`src/rtl/mlp_pkg.sv`:
```
// Shared constants for the sequential MLP classifier: default weights,
// FSM state encoding and width helper functions.
package mlp_pkg;

    typedef enum logic [1:0] {
        S_IDLE,
        S_L0,
        S_L1,
        S_DONE
    } state_t;

    // Default network: 6 inputs -> 3 hidden -> 3 outputs.
    localparam int W0_DEF [3][6] = '{
        '{ 10,  20,  -5,  15,  25,  10},
        '{ 20, -30,  15, -25,  10, -20},
        '{ 30, -10,  20,  25, -12,  40}
    };
    localparam int B0_DEF [3] = '{28, -10, 83};

    localparam int W1_DEF [3][3] = '{
        '{  5,   7, -10},
        '{ 40,  -2,  40},
        '{ -3,  12,  -3}
    };
    localparam int B1_DEF [3] = '{15667, -12513, 1101};

    function automatic int imax(input int a, input int b);
        return (a > b) ? a : b;
    endfunction

    // clog2 that never returns a zero width
    function automatic int clog2m(input int n);
        return ($clog2(n) < 1) ? 1 : $clog2(n);
    endfunction

    // Widest signed sum any neuron can reach, so the accumulator never wraps.
    function automatic int acc_width(
        input int in_w,
        input int act_w,
        input int w_w,
        input int n_in,
        input int n_hid
    );
        return imax(in_w + 1, act_w + 1) + w_w
               + $clog2(imax(n_in, n_hid)) + 1;
    endfunction

endpackage

```
`src/rtl/mlp_mac_relu_sat.sv`:
```
// Shared signed MAC with bias load, ReLU and saturating clamp.
// Ports: i_clr/i_en/i_load control, i_x unsigned operand, i_w signed weight,
// i_bias pre-sized bias, i_l1 selects score clamp, o_res clamped next sum.
module mlp_mac_relu_sat #(
    parameter int X_W     = 12,
    parameter int W_W     = 8,
    parameter int ACC_W   = 25,
    parameter int ACT_W   = 12,
    parameter int SCORE_W = 19,
    parameter int RES_W   = (ACT_W > SCORE_W) ? ACT_W : SCORE_W
) (
    input  logic                    clk,
    input  logic                    rst_n,
    input  logic                    i_clr,
    input  logic                    i_en,
    input  logic                    i_load,
    input  logic                    i_l1,
    input  logic [X_W-1:0]          i_x,
    input  logic signed [W_W-1:0]   i_w,
    input  logic signed [ACC_W-1:0] i_bias,
    output logic [RES_W-1:0]        o_res
);

    localparam logic signed [ACC_W-1:0] ACT_MAX =
        ACC_W'((64'd1 << ACT_W) - 64'd1);
    localparam logic signed [ACC_W-1:0] SCORE_MAX =
        ACC_W'((64'd1 << SCORE_W) - 64'd1);

    logic signed [ACC_W-1:0] r_acc;
    logic signed [ACC_W-1:0] w_base;
    logic signed [ACC_W-1:0] w_prod;
    logic signed [ACC_W-1:0] w_sum;
    logic signed [ACC_W-1:0] w_lim;
    logic signed [ACC_W-1:0] w_sat;

    always_comb begin
        w_base = i_load ? i_bias : r_acc;
        // operand is unsigned, so a zero sign bit is prepended
        w_prod = ACC_W'($signed({1'b0, i_x})) * ACC_W'(i_w);
        w_sum  = w_base + w_prod;
        w_lim  = i_l1 ? SCORE_MAX : ACT_MAX;
        if (w_sum < 0) begin
            w_sat = '0;
        end else if (w_sum > w_lim) begin
            w_sat = w_lim;
        end else begin
            w_sat = w_sum;
        end
        o_res = RES_W'(w_sat);
    end

    always_ff @(posedge clk or negedge rst_n) begin
        if (!rst_n) begin
            r_acc <= '0;
        end else if (i_clr) begin
            r_acc <= '0;
        end else if (i_en) begin
            r_acc <= w_sum;
        end
    end

endmodule

```
`src/rtl/mlp_seq_classifier.sv`:
```
// Time-multiplexed two-layer ReLU MLP classifier, one product per cycle.
// Ports: in_valid/in_ready/inp features in; out_valid/out_ready/out/predo result out.
module mlp_seq_classifier
    import mlp_pkg::*;
#(
    parameter int N_IN    = 6,
    parameter int IN_W    = 5,
    parameter int N_HID   = 3,
    parameter int N_OUT   = 3,
    parameter int W_W     = 8,
    parameter int ACT_W   = 12,
    parameter int SCORE_W = 19,
    parameter int W0 [N_HID][N_IN]  = W0_DEF,
    parameter int B0 [N_HID]        = B0_DEF,
    parameter int W1 [N_OUT][N_HID] = W1_DEF,
    parameter int B1 [N_OUT]        = B1_DEF
) (
    input  logic                       clk,
    input  logic                       rst_n,
    input  logic                       in_valid,
    output logic                       in_ready,
    input  logic [N_IN*IN_W-1:0]       inp,
    output logic                       out_valid,
    input  logic                       out_ready,
    output logic [$clog2(N_OUT)-1:0]   out,
    output logic [N_OUT*SCORE_W-1:0]   predo
);

    localparam int ACC_W = acc_width(IN_W, ACT_W, W_W, N_IN, N_HID);
    localparam int X_W   = imax(IN_W, ACT_W);
    localparam int RES_W = imax(ACT_W, SCORE_W);
    localparam int OW    = $clog2(N_OUT);
    localparam int CW    = clog2m(imax(imax(N_IN, N_HID), N_OUT));

    state_t                  r_state;
    logic [CW-1:0]           r_i;
    logic [CW-1:0]           r_j;
    logic [N_IN*IN_W-1:0]    r_inp;
    logic [ACT_W-1:0]        r_hid [N_HID];
    logic [SCORE_W-1:0]      r_score [N_OUT];
    logic [SCORE_W-1:0]      r_best;
    logic [OW-1:0]           r_idx;
    logic                    r_in_ready;
    logic                    r_out_valid;
    logic [OW-1:0]           r_out;
    logic [N_OUT*SCORE_W-1:0] r_predo;

    logic [X_W-1:0]          w_x;
    logic signed [W_W-1:0]   w_wt;
    logic signed [ACC_W-1:0] w_bias;
    logic                    w_accept;
    logic                    w_busy;
    logic                    w_l1;
    logic                    w_last_j;
    logic                    w_last_i;
    logic [RES_W-1:0]        w_res;
    logic [SCORE_W-1:0]      w_new;
    logic                    w_better;
    logic [N_OUT*SCORE_W-1:0] w_predo_nxt;

    assign w_accept = (r_state == S_IDLE) && in_valid && r_in_ready;
    assign w_l1     = (r_state == S_L1);
    assign w_busy   = (r_state == S_L0) || w_l1;
    assign w_new    = SCORE_W'(w_res);
    // first score always loads; later ones need a strict win
    assign w_better = (r_i == '0) || (w_new > r_best);

    // Operand, weight and bias selection for the current (i, j) step.
    always_comb begin
        w_x      = '0;
        w_wt     = '0;
        w_bias   = '0;
        w_last_j = 1'b0;
        w_last_i = 1'b0;
        if (w_l1) begin
            w_last_j = int'(r_j) == N_HID - 1;
            w_last_i = int'(r_i) == N_OUT - 1;
            for (int h = 0; h < N_HID; h++) begin
                if (int'(r_j) == h) w_x = X_W'(r_hid[h]);
            end
            for (int o = 0; o < N_OUT; o++) begin
                if (int'(r_i) == o) w_bias = ACC_W'(B1[o]);
                for (int h = 0; h < N_HID; h++) begin
                    if (int'(r_i) == o && int'(r_j) == h)
                        w_wt = W_W'(W1[o][h]);
                end
            end
        end else begin
            w_last_j = int'(r_j) == N_IN - 1;
            w_last_i = int'(r_i) == N_HID - 1;
            for (int k = 0; k < N_IN; k++) begin
                if (int'(r_j) == k) w_x = X_W'(r_inp[k*IN_W +: IN_W]);
            end
            for (int h = 0; h < N_HID; h++) begin
                if (int'(r_i) == h) w_bias = ACC_W'(B0[h]);
                for (int k = 0; k < N_IN; k++) begin
                    if (int'(r_i) == h && int'(r_j) == k)
                        w_wt = W_W'(W0[h][k]);
                end
            end
        end
    end

    // Final score vector: the last score arrives on the DONE-entry edge.
    always_comb begin
        w_predo_nxt = '0;
        for (int o = 0; o < N_OUT; o++) begin
            w_predo_nxt[(N_OUT-1-o)*SCORE_W +: SCORE_W] =
                (o == N_OUT - 1) ? w_new : r_score[o];
        end
    end

    mlp_mac_relu_sat #(
        .X_W     (X_W),
        .W_W     (W_W),
        .ACC_W   (ACC_W),
        .ACT_W   (ACT_W),
        .SCORE_W (SCORE_W),
        .RES_W   (RES_W)
    ) u_mac (
        .clk    (clk),
        .rst_n  (rst_n),
        .i_clr  (w_accept),
        .i_en   (w_busy),
        .i_load (r_j == '0),
        .i_l1   (w_l1),
        .i_x    (w_x),
        .i_w    (w_wt),
        .i_bias (w_bias),
        .o_res  (w_res)
    );

    always_ff @(posedge clk or negedge rst_n) begin
        if (!rst_n) begin
            r_state     <= S_IDLE;
            r_i         <= '0;
            r_j         <= '0;
            r_inp       <= '0;
            r_best      <= '0;
            r_idx       <= '0;
            r_in_ready  <= 1'b1;
            r_out_valid <= 1'b0;
            r_out       <= '0;
            r_predo     <= '0;
            for (int h = 0; h < N_HID; h++) r_hid[h] <= '0;
            for (int o = 0; o < N_OUT; o++) r_score[o] <= '0;
        end else begin
            unique case (r_state)
                S_IDLE: begin
                    if (w_accept) begin
                        r_inp      <= inp;
                        r_i        <= '0;
                        r_j        <= '0;
                        r_in_ready <= 1'b0;
                        r_state    <= S_L0;
                    end
                end
                S_L0: begin
                    if (w_last_j) begin
                        r_j <= '0;
                        for (int h = 0; h < N_HID; h++) begin
                            if (int'(r_i) == h) r_hid[h] <= ACT_W'(w_res);
                        end
                        if (w_last_i) begin
                            r_i     <= '0;
                            r_state <= S_L1;
                        end else begin
                            r_i <= r_i + CW'(1);
                        end
                    end else begin
                        r_j <= r_j + CW'(1);
                    end
                end
                S_L1: begin
                    if (w_last_j) begin
                        r_j <= '0;
                        for (int o = 0; o < N_OUT; o++) begin
                            if (int'(r_i) == o) r_score[o] <= w_new;
                        end
                        if (w_better) begin
                            r_best <= w_new;
                            r_idx  <= OW'(r_i);
                        end
                        if (w_last_i) begin
                            r_i         <= '0;
                            r_out       <= w_better ? OW'(r_i) : r_idx;
                            r_predo     <= w_predo_nxt;
                            r_out_valid <= 1'b1;
                            r_state     <= S_DONE;
                        end else begin
                            r_i <= r_i + CW'(1);
                        end
                    end else begin
                        r_j <= r_j + CW'(1);
                    end
                end
                S_DONE: begin
                    if (out_ready) begin
                        r_out_valid <= 1'b0;
                        r_in_ready  <= 1'b1;
                        r_state     <= S_IDLE;
                    end
                end
                default: r_state <= S_IDLE;
            endcase
        end
    end

    assign in_ready  = r_in_ready;
    assign out_valid = r_out_valid;
    assign out       = r_out;
    assign predo     = r_predo;

endmodule

```
`config.mk`:
```
export PLATFORM = ihp-sg13g2
export DESIGN_NAME = mlp_seq_classifier
export DESIGN_NICKNAME = d
export VERILOG_FILES = /design/src/rtl/mlp_pkg.sv /design/src/rtl/mlp_mac_relu_sat.sv /design/src/rtl/mlp_seq_classifier.sv
export SDC_FILE = /design/constraint.sdc
export NUM_CORES = 1
export LEC_CHECK = 0
export BUFFER_PORTS_ARGS = -buffer_cell sg13g2_buf_2
export CAP_MARGIN = 20
export CORE_MARGIN = 24
export CORE_UTILIZATION = 50
export DETAILED_ROUTE_END_ITERATION = 7
export GPL_TIMING_DRIVEN = 1
export PLACE_DENSITY = 0.77
export SLEW_MARGIN = 20
export SYNTH_ARGS = -nofsm -noshare
export SYNTH_HDL_FRONTEND = slang
export SYNTH_SLANG_ARGS = --single-unit
```
`constraint.sdc`:
```
create_clock -name clk -period 6.3 [get_ports clk]
set_input_delay 0.315 -clock clk [delete_from_list [all_inputs] [get_ports clk]]
set_output_delay 0.315 -clock clk [all_outputs]
set_load 0.01 [all_outputs]
```
==> results of run 1 <==
==> area by class of cell <==
class / instances / area (um2)
clock buffers: 34 / 1430
repair buffers: 424 / 3390
flip-flops and latches: 219 / 10700
fillers: 3974 / 33600
inverters: 58 / 328
multi-input cells: 1941 / 21100
==> critical path, delay by kind of cell (launching register included) <==
family	cells	cell delay, ns
flip-flops	1	0.24
XOR/XNOR	2	0.33
AND/OR/NAND/NOR	10	1.76
multiplexers	4	0.77
buffers and inverters	6	0.91
AO/OA/AOI/OAI	11	1.85
==> cells by family (layout without fill, tap and decap cells) <==
kind of cell,after synthesis,in the layout,synth area share (%)
muxes,192,192,9.78
xor gates and xnor gates,151,151,6.14
and+or+nand+nor,994,994,25.3
DFF,219,219,30.0
AOI/OAI and AO/OA,604,604,17.6
buffers and inverters,397,516,11.1
==> per-layer routing <==
layer	vias up	global-route usage, %	share of wire [%]
Metal1	9297	-	-
Metal2	9060	25.4	48
Metal3	1111	15.8	43
Metal4	28	0.777	8.2
Metal5	-	0.0830	0.37
==> state kept, by name, summed over array words and instances, names as in the netlist <==
name and count:
r_hid 36, r_i 3, r_score 38, r_state 2
r_inp 30, r_idx 2, predo 57, out_valid 1
r_best 19, u_mac.r_acc 25, out 2, r_j 3
in_ready 1
==> cell usage after synthesis (all sizes together) <==
cell,instances
nand3b,20
nor2b,35
nand4,49
o21ai,240
buf,339
mux2,192
nor3,79
nand3,96
a21oi,153
a221oi,67
or4,12
nor4,41
xor2,39
and2,73
nand2,262
a21o,79
and4,21
or2,40
or3,26
nor2,158
nand2b,57
dfrbpq,219
a22oi,65
inv,58
xnor2,112
and3,25
==> timing repair <==
item                                    CTS  global route
endpoints found under the setup margin   19            23
pin swaps                                 3            46
setup buffers                             4            86
resized for setup                         0            29
==> stage by stage <==
| stage | setup WS (ns) | utilization (%) | setup TNS, ns | area [um2] |
|---|---|---|---|---|
| after global placement | -0.0562 | 49.2 | -0.682 | 34700 |
| final | 0.294 | 52.4 | 0 | 37000 |
| after floorplan | 1.18 | - | 0 | 35700 |
| after detailed placement | -0.273 | 49.2 | -4.19 | 34700 |
| after CTS | 0.0495 | 51.2 | 0 | 36200 |
| after global routing | -0.0765 | 52.4 | -1.15 | 37000 |
==> worst min path at each step <==
stage	start	to	slack [ns]	cells past startpoint
floorplan	r_hid[18]	r_hid[18]	0.26	2
global placement	r_score[44]	r_score[44]	0.27	2
detailed placement	u_mac.r_acc[9]	u_mac.r_acc[9]	0.28	2
CTS	inp[7]	r_inp[7]	0.17	2
global route	inp[7]	r_inp[7]	0.16	2
finish	inp[27]	r_inp[27]	0.20	2
==> impl_metrics.prom, run 1 <==
# TYPE chip_impl_metric gauge
chip_impl_metric{name="well_tap_cells",unit=""} 0
chip_impl_metric{name="worst-slew-pin-transition",unit="ns"} 0.734
chip_impl_info{name="worst_setup_path_start_kind",value="register"} 1
chip_impl_info{name="tritoncts_clock_tree",value="done"} 1
chip_impl_metric{name="max-slew-margin-rel",unit="%"} 70.7
chip_impl_metric{name="cp_slowest_stage_delay",unit="ns"} 0.26
chip_impl_metric{name="drtIter0Drc",unit=""} 1554
chip_impl_metric{name="finalNonFillerCells",unit=""} 2676
chip_impl_info{name="reg2reg_from",value="r_j[1]"} 1
chip_impl_info{name="clock_tree.root_cell",value="sg13g2_buf_8"} 1
chip_impl_metric{name="num_rows",unit=""} 70
chip_impl_metric{name="worst-endpoint-required",unit="ns"} 6.49
chip_impl_metric{name="metal3WireLength",unit="mm"} 34.8
chip_impl_metric{name="pin_count",unit=""} 95
chip_impl_info{name="netlist_top_cells_area",value="sg13g2_dfrbpq_1 30%, sg13g2_mux2_1 9.5%, sg13g2_o21ai_1 6.1%"} 1
chip_impl_metric{name="core_area",unit="mm2"} 0.0706
chip_impl_metric{name="setup_viol",unit=""} 0
chip_impl_metric{name="clock_skew",unit="ns"} 0.00895
chip_impl_metric{name="metal2_length",unit="mm"} 39.3
chip_impl_metric{name="synth.yosys.seq_area_share",unit="%"} 30.0
chip_impl_info{name="outcome",value="finished clean"} 1
chip_impl_metric{name="min_period_over_period",unit="%"} 95.3
chip_impl_metric{name="clock_tree.htree_level_count",unit=""} 2
chip_impl_info{name="setup.worst_path.class",value="register to register"} 1
chip_impl_metric{name="clkLatencyLatePin",unit="ns"} 0.31
chip_impl_metric{name="post-place-cells",unit=""} 2552
chip_impl_metric{name="yosys.cell_types.count",unit=""} 41
chip_impl_metric{name="path_max_fanout",unit=""} 8
chip_impl_metric{name="rr_worst_depth",unit=""} 33
chip_impl_metric{name="n_antenna_cell",unit=""} 0
chip_impl_metric{name="global_route.overflow_total",unit=""} 0
chip_impl_metric{name="die_area",unit="mm2"} 0.0994
chip_impl_metric{name="timing.final.max_slew_violations",unit=""} 0
chip_impl_metric{name="mappedNetlistArea",unit="mm2"} 0.0357
chip_impl_metric{name="first_global_vias",unit=""} 18200
chip_impl_info{name="critical_path.slowest_cell",value="sg13g2_a22oi_1"} 1
chip_impl_metric{name="share_of_final_layout_standard_cells_stronger_than_drive_strength_1",unit="%"} 9.12
chip_impl_metric{name="synth_largest_type_area_fraction",unit="%"} 30.0
chip_impl_metric{name="fmax",unit="MHz"} 167
chip_impl_metric{name="routed_wire_length_per_instance",unit="um"} 30.3
chip_impl_metric{name="start_util",unit="%"} 50.6
chip_impl_metric{name="drv_fanout",unit=""} 0
chip_impl_metric{name="die_y",unit="um"} 315
chip_impl_metric{name="drt-vias-per-instance",unit=""} 7.29
chip_impl_metric{name="avgSynthCellArea",unit="um2"} 14.0
chip_impl_metric{name="route.metal4.wl",unit="mm"} 6.63
chip_impl_metric{name="total_routing_usage_gr",unit="%"} 10.2
chip_impl_metric{name="via_count",unit=""} 19500
chip_impl_metric{name="post_synth_inst_count",unit=""} 2557
chip_impl_metric{name="totalWireLength",unit="mm"} 81.1
chip_impl_metric{name="grt_max_degree",unit=""} 9
chip_impl_info{name="yosys.area.top_type",value="sg13g2_dfrbpq_1"} 1
chip_impl_metric{name="portBuffers",unit=""} 94
chip_impl_metric{name="detailed_place_hpwl",unit="mm"} 65.1
chip_impl_metric{name="die_width",unit="um"} 315
chip_impl_info{name="timing.rr.end",value="r_best[12]"} 1
chip_impl_metric{name="finalWeightedCongestion",unit=""} 0.546
chip_impl_metric{name="cts.path.max_buffers",unit=""} 3
chip_impl_info{name="most-common-layout-cells",value="285 x sg13g2_buf_1, 250 x sg13g2_nand2_1, 240 x sg13g2_o21ai_1"} 1
chip_impl_info{name="grt_setup_unrepaired",value="yes"} 1
chip_impl_metric{name="worst_hold_margin",unit="ns"} 0.201
chip_impl_metric{name="final-hold-violation-count",unit=""} 0
chip_impl_metric{name="numCtsBuffers",unit=""} 33
chip_impl_info{name="setup.worst_path.start",value="r_j[1]"} 1
chip_impl_info{name="critical_path.most_common_cell",value="sg13g2_mux2_1"} 1
chip_impl_metric{name="drtPass1Iterations",unit=""} 5
chip_impl_info{name="leading_cell_type_in_the_layout_fill_and_taps_excluded",value="sg13g2_buf_1"} 1
chip_impl_metric{name="worst_ep_arrival_time",unit="ns"} 6.19
chip_impl_metric{name="residual_drc_count",unit=""} 0
chip_impl_metric{name="ys.warnings.count",unit=""} 1
chip_impl_metric{name="initial_antenna_violation_count",unit=""} 0
chip_impl_metric{name="areaGrowthSynthToFinish",unit="%"} 3.66
chip_impl_metric{name="maxCapViolations",unit=""} 0
chip_impl_metric{name="hold_buffers",unit=""} 0
chip_impl_info{name="crit_path_end_kind",value="register"} 1
chip_impl_metric{name="syn-num-nets",unit=""} 2591
chip_impl_metric{name="yosys_register_bits",unit=""} 219
chip_impl_metric{name="regToRegSetupSlack",unit="ns"} 0.29
chip_impl_metric{name="fin_crit",unit="ns"} 6.01
chip_impl_info{name="capturing_element_of_the_worst_setup_path",value="r_best[12]"} 1
chip_impl_info{name="hold_path.class",value="input port to register"} 1
chip_impl_metric{name="cts.reportedPaths.clkPinSlew",unit="ns"} 0.03
chip_impl_metric{name="detail-route-antenna-nets",unit=""} 0
chip_impl_metric{name="finish.net_count",unit=""} 2711
chip_impl_metric{name="cts_num_sinks",unit=""} 219
chip_impl_metric{name="first_pass_grt_wire_length",unit="mm"} 123
Power of run 1 is not shown: default switching activity piles up to over one toggle a cycle in this logic, so the estimate is an artifact.
==> run 2, diff against run 1 <==
--- a/config.mk
+++ b/config.mk
@@ -11,7 +11,7 @@
 export CORE_UTILIZATION = 50
 export DETAILED_ROUTE_END_ITERATION = 7
 export GPL_TIMING_DRIVEN = 1
-export PLACE_DENSITY = 0.77
+export PLACE_DENSITY = 0.8
 export SLEW_MARGIN = 20
 export SYNTH_ARGS = -nofsm -noshare
 export SYNTH_HDL_FRONTEND = slang
==> constraint.sdc (replaced) <==
create_clock -name clk -period 5.2 [get_ports clk]
set_input_delay 0.26 -clock clk [delete_from_list [all_inputs] [get_ports clk]]
set_output_delay 0.26 -clock clk [all_outputs]
set_load 0.01 [all_outputs]
==> impl_metrics.prom, run 2 (synthesis gave the netlist of run 1 again) <==
# TYPE chip_impl_metric gauge
chip_impl_metric{name="areaGrowthSynthToFinish",unit="%"} 19.3
chip_impl_metric{name="fin_crit",unit="ns"} 5.45
chip_impl_metric{name="max-slew-margin-rel",unit="%"} 72.3
chip_impl_info{name="crit_path_end_kind",value="register"} 1
chip_impl_metric{name="well_tap_cells",unit=""} 0
chip_impl_metric{name="post-place-cells",unit=""} 3093
chip_impl_metric{name="setup_ws",unit="ns"} -0.251
chip_impl_info{name="worst_setup_path_start_kind",value="register"} 1
chip_impl_metric{name="drv_fanout",unit=""} 0
chip_impl_info{name="setup.worst_path.class",value="register to register"} 1
chip_impl_metric{name="global_route.overflow_total",unit=""} 0
chip_impl_metric{name="initial_antenna_violation_count",unit=""} 0
chip_impl_metric{name="total_routing_usage_gr",unit="%"} 11.7
chip_impl_metric{name="first_pass_grt_wire_length",unit="mm"} 142
chip_impl_metric{name="totalWireLength",unit="mm"} 92.5
chip_impl_metric{name="cp_slowest_stage_delay",unit="ns"} 0.25
chip_impl_metric{name="setup_viol",unit=""} 23
chip_impl_metric{name="finalNonFillerCells",unit=""} 3322
chip_impl_metric{name="drt-vias-per-instance",unit=""} 6.77
chip_impl_metric{name="first_global_vias",unit=""} 20900
chip_impl_info{name="critical_path.slowest_cell",value="sg13g2_nand2b_1"} 1
chip_impl_metric{name="finalWeightedCongestion",unit=""} 0.552
chip_impl_metric{name="path_max_fanout",unit=""} 8
chip_impl_metric{name="min_period_over_period",unit="%"} 105
chip_impl_metric{name="clock_skew",unit="ns"} 0.0149
chip_impl_metric{name="share_of_final_layout_standard_cells_stronger_than_drive_strength_1",unit="%"} 13.0
chip_impl_metric{name="detailed_place_hpwl",unit="mm"} 71.9
chip_impl_metric{name="num_rows",unit=""} 70
chip_impl_info{name="leading_cell_type_in_the_layout_fill_and_taps_excluded",value="sg13g2_buf_1"} 1
chip_impl_metric{name="die_y",unit="um"} 315
chip_impl_metric{name="core_area",unit="mm2"} 0.0706
chip_impl_metric{name="portBuffers",unit=""} 94
chip_impl_info{name="grt_setup_unrepaired",value="yes"} 1
chip_impl_info{name="tritoncts_clock_tree",value="done"} 1
chip_impl_metric{name="fmax",unit="MHz"} 183
chip_impl_metric{name="maxCapViolations",unit=""} 0
chip_impl_metric{name="timing.final.max_slew_violations",unit=""} 0
chip_impl_metric{name="cts_num_sinks",unit=""} 219
chip_impl_info{name="outcome",value="complete, but fails checks"} 1
chip_impl_metric{name="die_area",unit="mm2"} 0.0994
chip_impl_metric{name="worst_ep_arrival_time",unit="ns"} 5.64
chip_impl_metric{name="finish.net_count",unit=""} 3356
chip_impl_metric{name="regToRegSetupSlack",unit="ns"} -0.25
chip_impl_metric{name="drtIter0Drc",unit=""} 2048
chip_impl_info{name="most-common-layout-cells",value="799 x sg13g2_buf_1, 248 x sg13g2_nand2_1, 240 x sg13g2_o21ai_1"} 1
chip_impl_info{name="violations",value="negative setup slack"} 1
chip_impl_metric{name="clkLatencyLatePin",unit="ns"} 0.31
chip_impl_metric{name="start_util",unit="%"} 50.6
chip_impl_info{name="clock_tree.root_cell",value="sg13g2_buf_8"} 1
chip_impl_metric{name="worst-endpoint-required",unit="ns"} 5.38
chip_impl_info{name="critical_path.most_common_cell",value="sg13g2_buf_1"} 1
chip_impl_metric{name="detail-route-antenna-nets",unit=""} 0
chip_impl_metric{name="residual_drc_count",unit=""} 0
chip_impl_metric{name="max_reg_flops",unit=""} 57
chip_impl_metric{name="cts.path.max_buffers",unit=""} 3
chip_impl_metric{name="numCtsBuffers",unit=""} 33
chip_impl_metric{name="n_antenna_cell",unit=""} 0
chip_impl_metric{name="cts.reportedPaths.clkPinSlew",unit="ns"} 0.03
chip_impl_metric{name="worst-slew-pin-transition",unit="ns"} 0.693
chip_impl_metric{name="final-hold-violation-count",unit=""} 0
chip_impl_metric{name="pin_count",unit=""} 95
chip_impl_metric{name="worst_hold_margin",unit="ns"} 0.142
chip_impl_metric{name="drtPass1Iterations",unit=""} 5
chip_impl_metric{name="hold_buffers",unit=""} 0
chip_impl_metric{name="die_width",unit="um"} 315
chip_impl_metric{name="grt_max_degree",unit=""} 9
chip_impl_metric{name="routed_wire_length_per_instance",unit="um"} 27.8
chip_impl_metric{name="via_count",unit=""} 22500
chip_impl_info{name="hold_path.class",value="input port to register"} 1
chip_impl_metric{name="clock_tree.htree_level_count",unit=""} 2
==> run 2: worst paths after layout <==
kind / startpoint / end / cells after the start
min in group asynchronous: rst_n / r_score[32] / 1
min: inp[12] / r_inp[12] / 2
min reg2reg: r_score[35] / r_score[35] / 2
max: r_j[1] / r_best[5] / 48
max reg2reg: r_j[1] / r_best[5] / 48
max in group asynchronous: rst_n / r_inp[17] / 7
==> run 2: cell type report <==
type                       count  area [um2]
fill                        3544       28000
clock buffer                  33        1390
clock inverter                 2        16.3
inverter                      58         332
sequential                   219       10700
timing repair buffer        1069        8720
multi-input combinational   1941       21400
==> run 2: timing repair <==
action,CTS,global route
resized for setup,73,65
pin swaps,120,74
setup buffers,146,63
gates cloned,0,0
endpoints found under the setup margin,23,65
==> run 2: worst max-delay path, delay by kind of cell (launching register included) <==
| kind | cells | cell delay, ns |
|---|---|---|
| AOI/OAI and AO/OA | 7 | 0.83 |
| xor gates and xnor gates | 3 | 0.40 |
| buffers and inverters | 26 | 2.08 |
| DFF | 1 | 0.20 |
| muxes | 3 | 0.38 |
| and+or+nand+nor | 9 | 1.41 |
==> run 2: layer usage <==
layer	share of wire (%)	routed length (um)	global-route usage, %	up-vias
Metal1	-	-	-	10600
Metal2	48	44400	30.0	10200
Metal3	40	37400	17.1	1671
Metal4	11	10300	1.19	53
Metal5	0.46	422	0.0795	-
==> run 2: through the flow <==
step                setup WS (ns)  setup TNS, ns  utilization [%]  area (um2)
CTS                      0.000162              0             59.3       41900
global placement           -0.287          -5.61             55.3       39000
floorplan                  0.0782              0                -       35700
detailed placement         -0.414          -8.15             55.3       39000
finish                     -0.251          -4.42             60.3       42600
global route               -0.613         -12.84             60.3       42600
Power of run 2 is left out for the same reason.
==> run 3, diff against run 2 <==
--- a/config.mk
+++ b/config.mk
@@ -11,7 +11,7 @@
 export CORE_UTILIZATION = 50
 export DETAILED_ROUTE_END_ITERATION = 7
 export GPL_TIMING_DRIVEN = 1
-export PLACE_DENSITY = 0.8
+export PLACE_DENSITY_LB_ADDON = 0.3
 export SLEW_MARGIN = 20
 export SYNTH_ARGS = -nofsm -noshare
 export SYNTH_HDL_FRONTEND = slang
==> impl_metrics.prom, run 3 (synthesis gave the netlist of run 1 again) <==
# TYPE chip_impl_metric gauge
chip_impl_info{name="outcome",value="complete, but fails checks"} 1
chip_impl_info{name="violations",value="negative setup slack"} 1
chip_impl_metric{name="pin_count",unit=""} 95
chip_impl_metric{name="drv_fanout",unit=""} 0
chip_impl_metric{name="via_count",unit=""} 21800
chip_impl_metric{name="placed_cell_area",unit="mm2"} 0.0401
chip_impl_metric{name="finish.net_count",unit=""} 3368
chip_impl_metric{name="die_y",unit="um"} 315
chip_impl_metric{name="grt_max_degree",unit=""} 9
chip_impl_info{name="critical_path.most_common_cell",value="sg13g2_buf_2"} 1
chip_impl_metric{name="drt-vias-per-instance",unit=""} 6.55
chip_impl_metric{name="well_tap_cells",unit=""} 0
chip_impl_info{name="timing.hold.worst.start",value="inp[27]"} 1
chip_impl_metric{name="totalWireLength",unit="mm"} 89.6
chip_impl_metric{name="clock_tree.htree_level_count",unit=""} 2
chip_impl_info{name="tritoncts_clock_tree",value="done"} 1
chip_impl_metric{name="global_route.overflow_total",unit=""} 0
chip_impl_metric{name="rr_worst_depth",unit=""} 36
chip_impl_metric{name="worst-slew-pin-transition",unit="ns"} 0.593
chip_impl_metric{name="worst-endpoint-required",unit="ns"} 5.38
chip_impl_metric{name="cts_num_sinks",unit=""} 219
chip_impl_metric{name="path_max_fanout",unit=""} 8
chip_impl_metric{name="detail-route-antenna-nets",unit=""} 0
chip_impl_metric{name="detailedPlace.worstSlack",unit="ns"} -0.389
chip_impl_metric{name="clkLatencyLatePin",unit="ns"} 0.32
chip_impl_metric{name="die_area",unit="mm2"} 0.0994
chip_impl_metric{name="regToRegSetupSlack",unit="ns"} -0.27
chip_impl_metric{name="hold_buffers",unit=""} 0
chip_impl_metric{name="portBuffers",unit=""} 94
chip_impl_metric{name="max-slew-margin-rel",unit="%"} 76.4
chip_impl_info{name="worst_hold_path.endpoint",value="r_inp[27]"} 1
chip_impl_metric{name="areaGrowthSynthToFinish",unit="%"} 19.0
chip_impl_info{name="cp_top_family",value="simple AND/OR/NAND/NOR gates"} 1
chip_impl_metric{name="first_pass_grt_wire_length",unit="mm"} 139
chip_impl_metric{name="cts.reportedPaths.clkPinSlew",unit="ns"} 0.04
chip_impl_metric{name="final_design_area_no_fill",unit="mm2"} 0.0425
chip_impl_info{name="crit_path_end_kind",value="register"} 1
chip_impl_info{name="timing.rr.end",value="r_best[16]"} 1
chip_impl_metric{name="setup_ws",unit="ns"} -0.274
chip_impl_metric{name="worst_ep_arrival_time",unit="ns"} 5.66
chip_impl_metric{name="residual_drc_count",unit=""} 0
chip_impl_info{name="setup.worst_path.class",value="register to register"} 1
chip_impl_metric{name="cts.path.max_buffers",unit=""} 3
chip_impl_metric{name="timing.final.max_slew_violations",unit=""} 0
chip_impl_metric{name="total_buffers_and_inverters_traversed_by_the_critical_path",unit=""} 10
chip_impl_info{name="most-common-layout-cells",value="805 x sg13g2_buf_1, 247 x sg13g2_nand2_1, 240 x sg13g2_o21ai_1"} 1
chip_impl_info{name="grt_setup_unrepaired",value="yes"} 1
chip_impl_metric{name="drtIter0Drc",unit=""} 1643
chip_impl_metric{name="finalWeightedCongestion",unit=""} 0.531
chip_impl_metric{name="detailed_place_hpwl",unit="mm"} 73.3
chip_impl_metric{name="total_routing_usage_gr",unit="%"} 11.5
chip_impl_info{name="clock_tree.root_cell",value="sg13g2_buf_8"} 1
chip_impl_metric{name="core_area",unit="mm2"} 0.0706
chip_impl_metric{name="share_of_final_layout_standard_cells_stronger_than_drive_strength_1",unit="%"} 12.3
chip_impl_metric{name="initial_antenna_violation_count",unit=""} 0
chip_impl_info{name="worst_setup_path_start_kind",value="register"} 1
chip_impl_metric{name="setup_viol",unit=""} 23
chip_impl_metric{name="num_rows",unit=""} 70
chip_impl_info{name="critical_path.slowest_cell",value="sg13g2_a221oi_1"} 1
chip_impl_metric{name="fin_crit",unit="ns"} 5.47
chip_impl_metric{name="die_width",unit="um"} 315
chip_impl_metric{name="final.fill_count",unit=""} 3869
chip_impl_info{name="hold_path.class",value="input port to register"} 1
chip_impl_metric{name="numCtsBuffers",unit=""} 33
chip_impl_metric{name="cp_slowest_stage_delay",unit="ns"} 0.28
chip_impl_metric{name="first_global_vias",unit=""} 20900
chip_impl_metric{name="min_period_over_period",unit="%"} 105
chip_impl_metric{name="maxCapViolations",unit=""} 0
chip_impl_metric{name="fmax",unit="MHz"} 183
chip_impl_info{name="reg2reg_from",value="r_j[1]"} 1
chip_impl_metric{name="clock_skew",unit="ns"} 0.0241
chip_impl_metric{name="drtPass1Iterations",unit=""} 5
chip_impl_metric{name="worst_hold_path.num_cells",unit=""} 2
chip_impl_metric{name="routed_wire_length_per_instance",unit="um"} 26.9
chip_impl_metric{name="start_util",unit="%"} 50.6
chip_impl_info{name="leading_cell_type_in_the_layout_fill_and_taps_excluded",value="sg13g2_buf_1"} 1
chip_impl_metric{name="final-hold-violation-count",unit=""} 0
chip_impl_metric{name="max_reg_flops",unit=""} 57
chip_impl_metric{name="n_antenna_cell",unit=""} 0
-- run 3: routing by layer --
layer / GRT usage (%) / wire length, um
Metal5: 0 / 119
Metal2: 28.9 / 44500
Metal3: 17.6 / 38000
Metal4: 0.653 / 6960
-- run 3: what timing repair did --
| action | CTS | global route |
|---|---|---|
| pin swaps | 75 | 41 |
| hold endpoints to repair | 0 | 0 |
| gates resized for setup | 60 | 23 |
| endpoints found under the setup margin | 23 | 73 |
| setup buffers | 56 | 19 |
-- run 3: area by class of cell --
type,instances,area (um2),share of cell area (%)
Timing Repair Buffer,1081,8720,20.5
Multi-Input combinational cell,1941,21300,50.1
Inverter,58,328,0.772
Sequential cell,219,10700,25.2
Clock buffer,34,1430,3.37
-- run 3: how the worst max path moves through the flow --
stage | cells past startpoint | slack, ns | end | from
6_report | 36 | -0.27 | r_best[16] | r_j[1]
3_5_place_dp | 35 | -0.39 | r_best[16] | r_j[2]
5_1_grt | 39 | -0.64 | r_best[5] | r_j[1]
4_1_cts | 37 | -0.10 | r_best[7] | r_j[1]
3_3_place_gp | 34 | -0.21 | r_best[3] | r_j[0]
2_1_floorplan | 41 | 0.08 | r_best[10] | r_j[1]
-- run 3: through the flow --
stage	std cells	TNS, ns	utilization [%]	hold WS (ns)
after detailed placement	3224	-7.85	56.8	0.277
after CTS	3314	-1.58	59.8	0.114
after global routing	3333	-13.69	60.2	0.118
after global placement	3224	-4.07	56.8	0.271
after floorplan	2557	0	-	0.260
final	3333	-5.40	60.2	0.134
-- run 3: worst register-to-register path, delay by kind of cell, from the launching register on --
kind            cells  stage delay, ns
flops               1            0.23
mux                 2            0.36
buf+inv            10            1.27
simple gates       14            2.24
compound gates      9            1.07
xor+xnor            1            0.22
Power of run 3 is left out for the same reason.
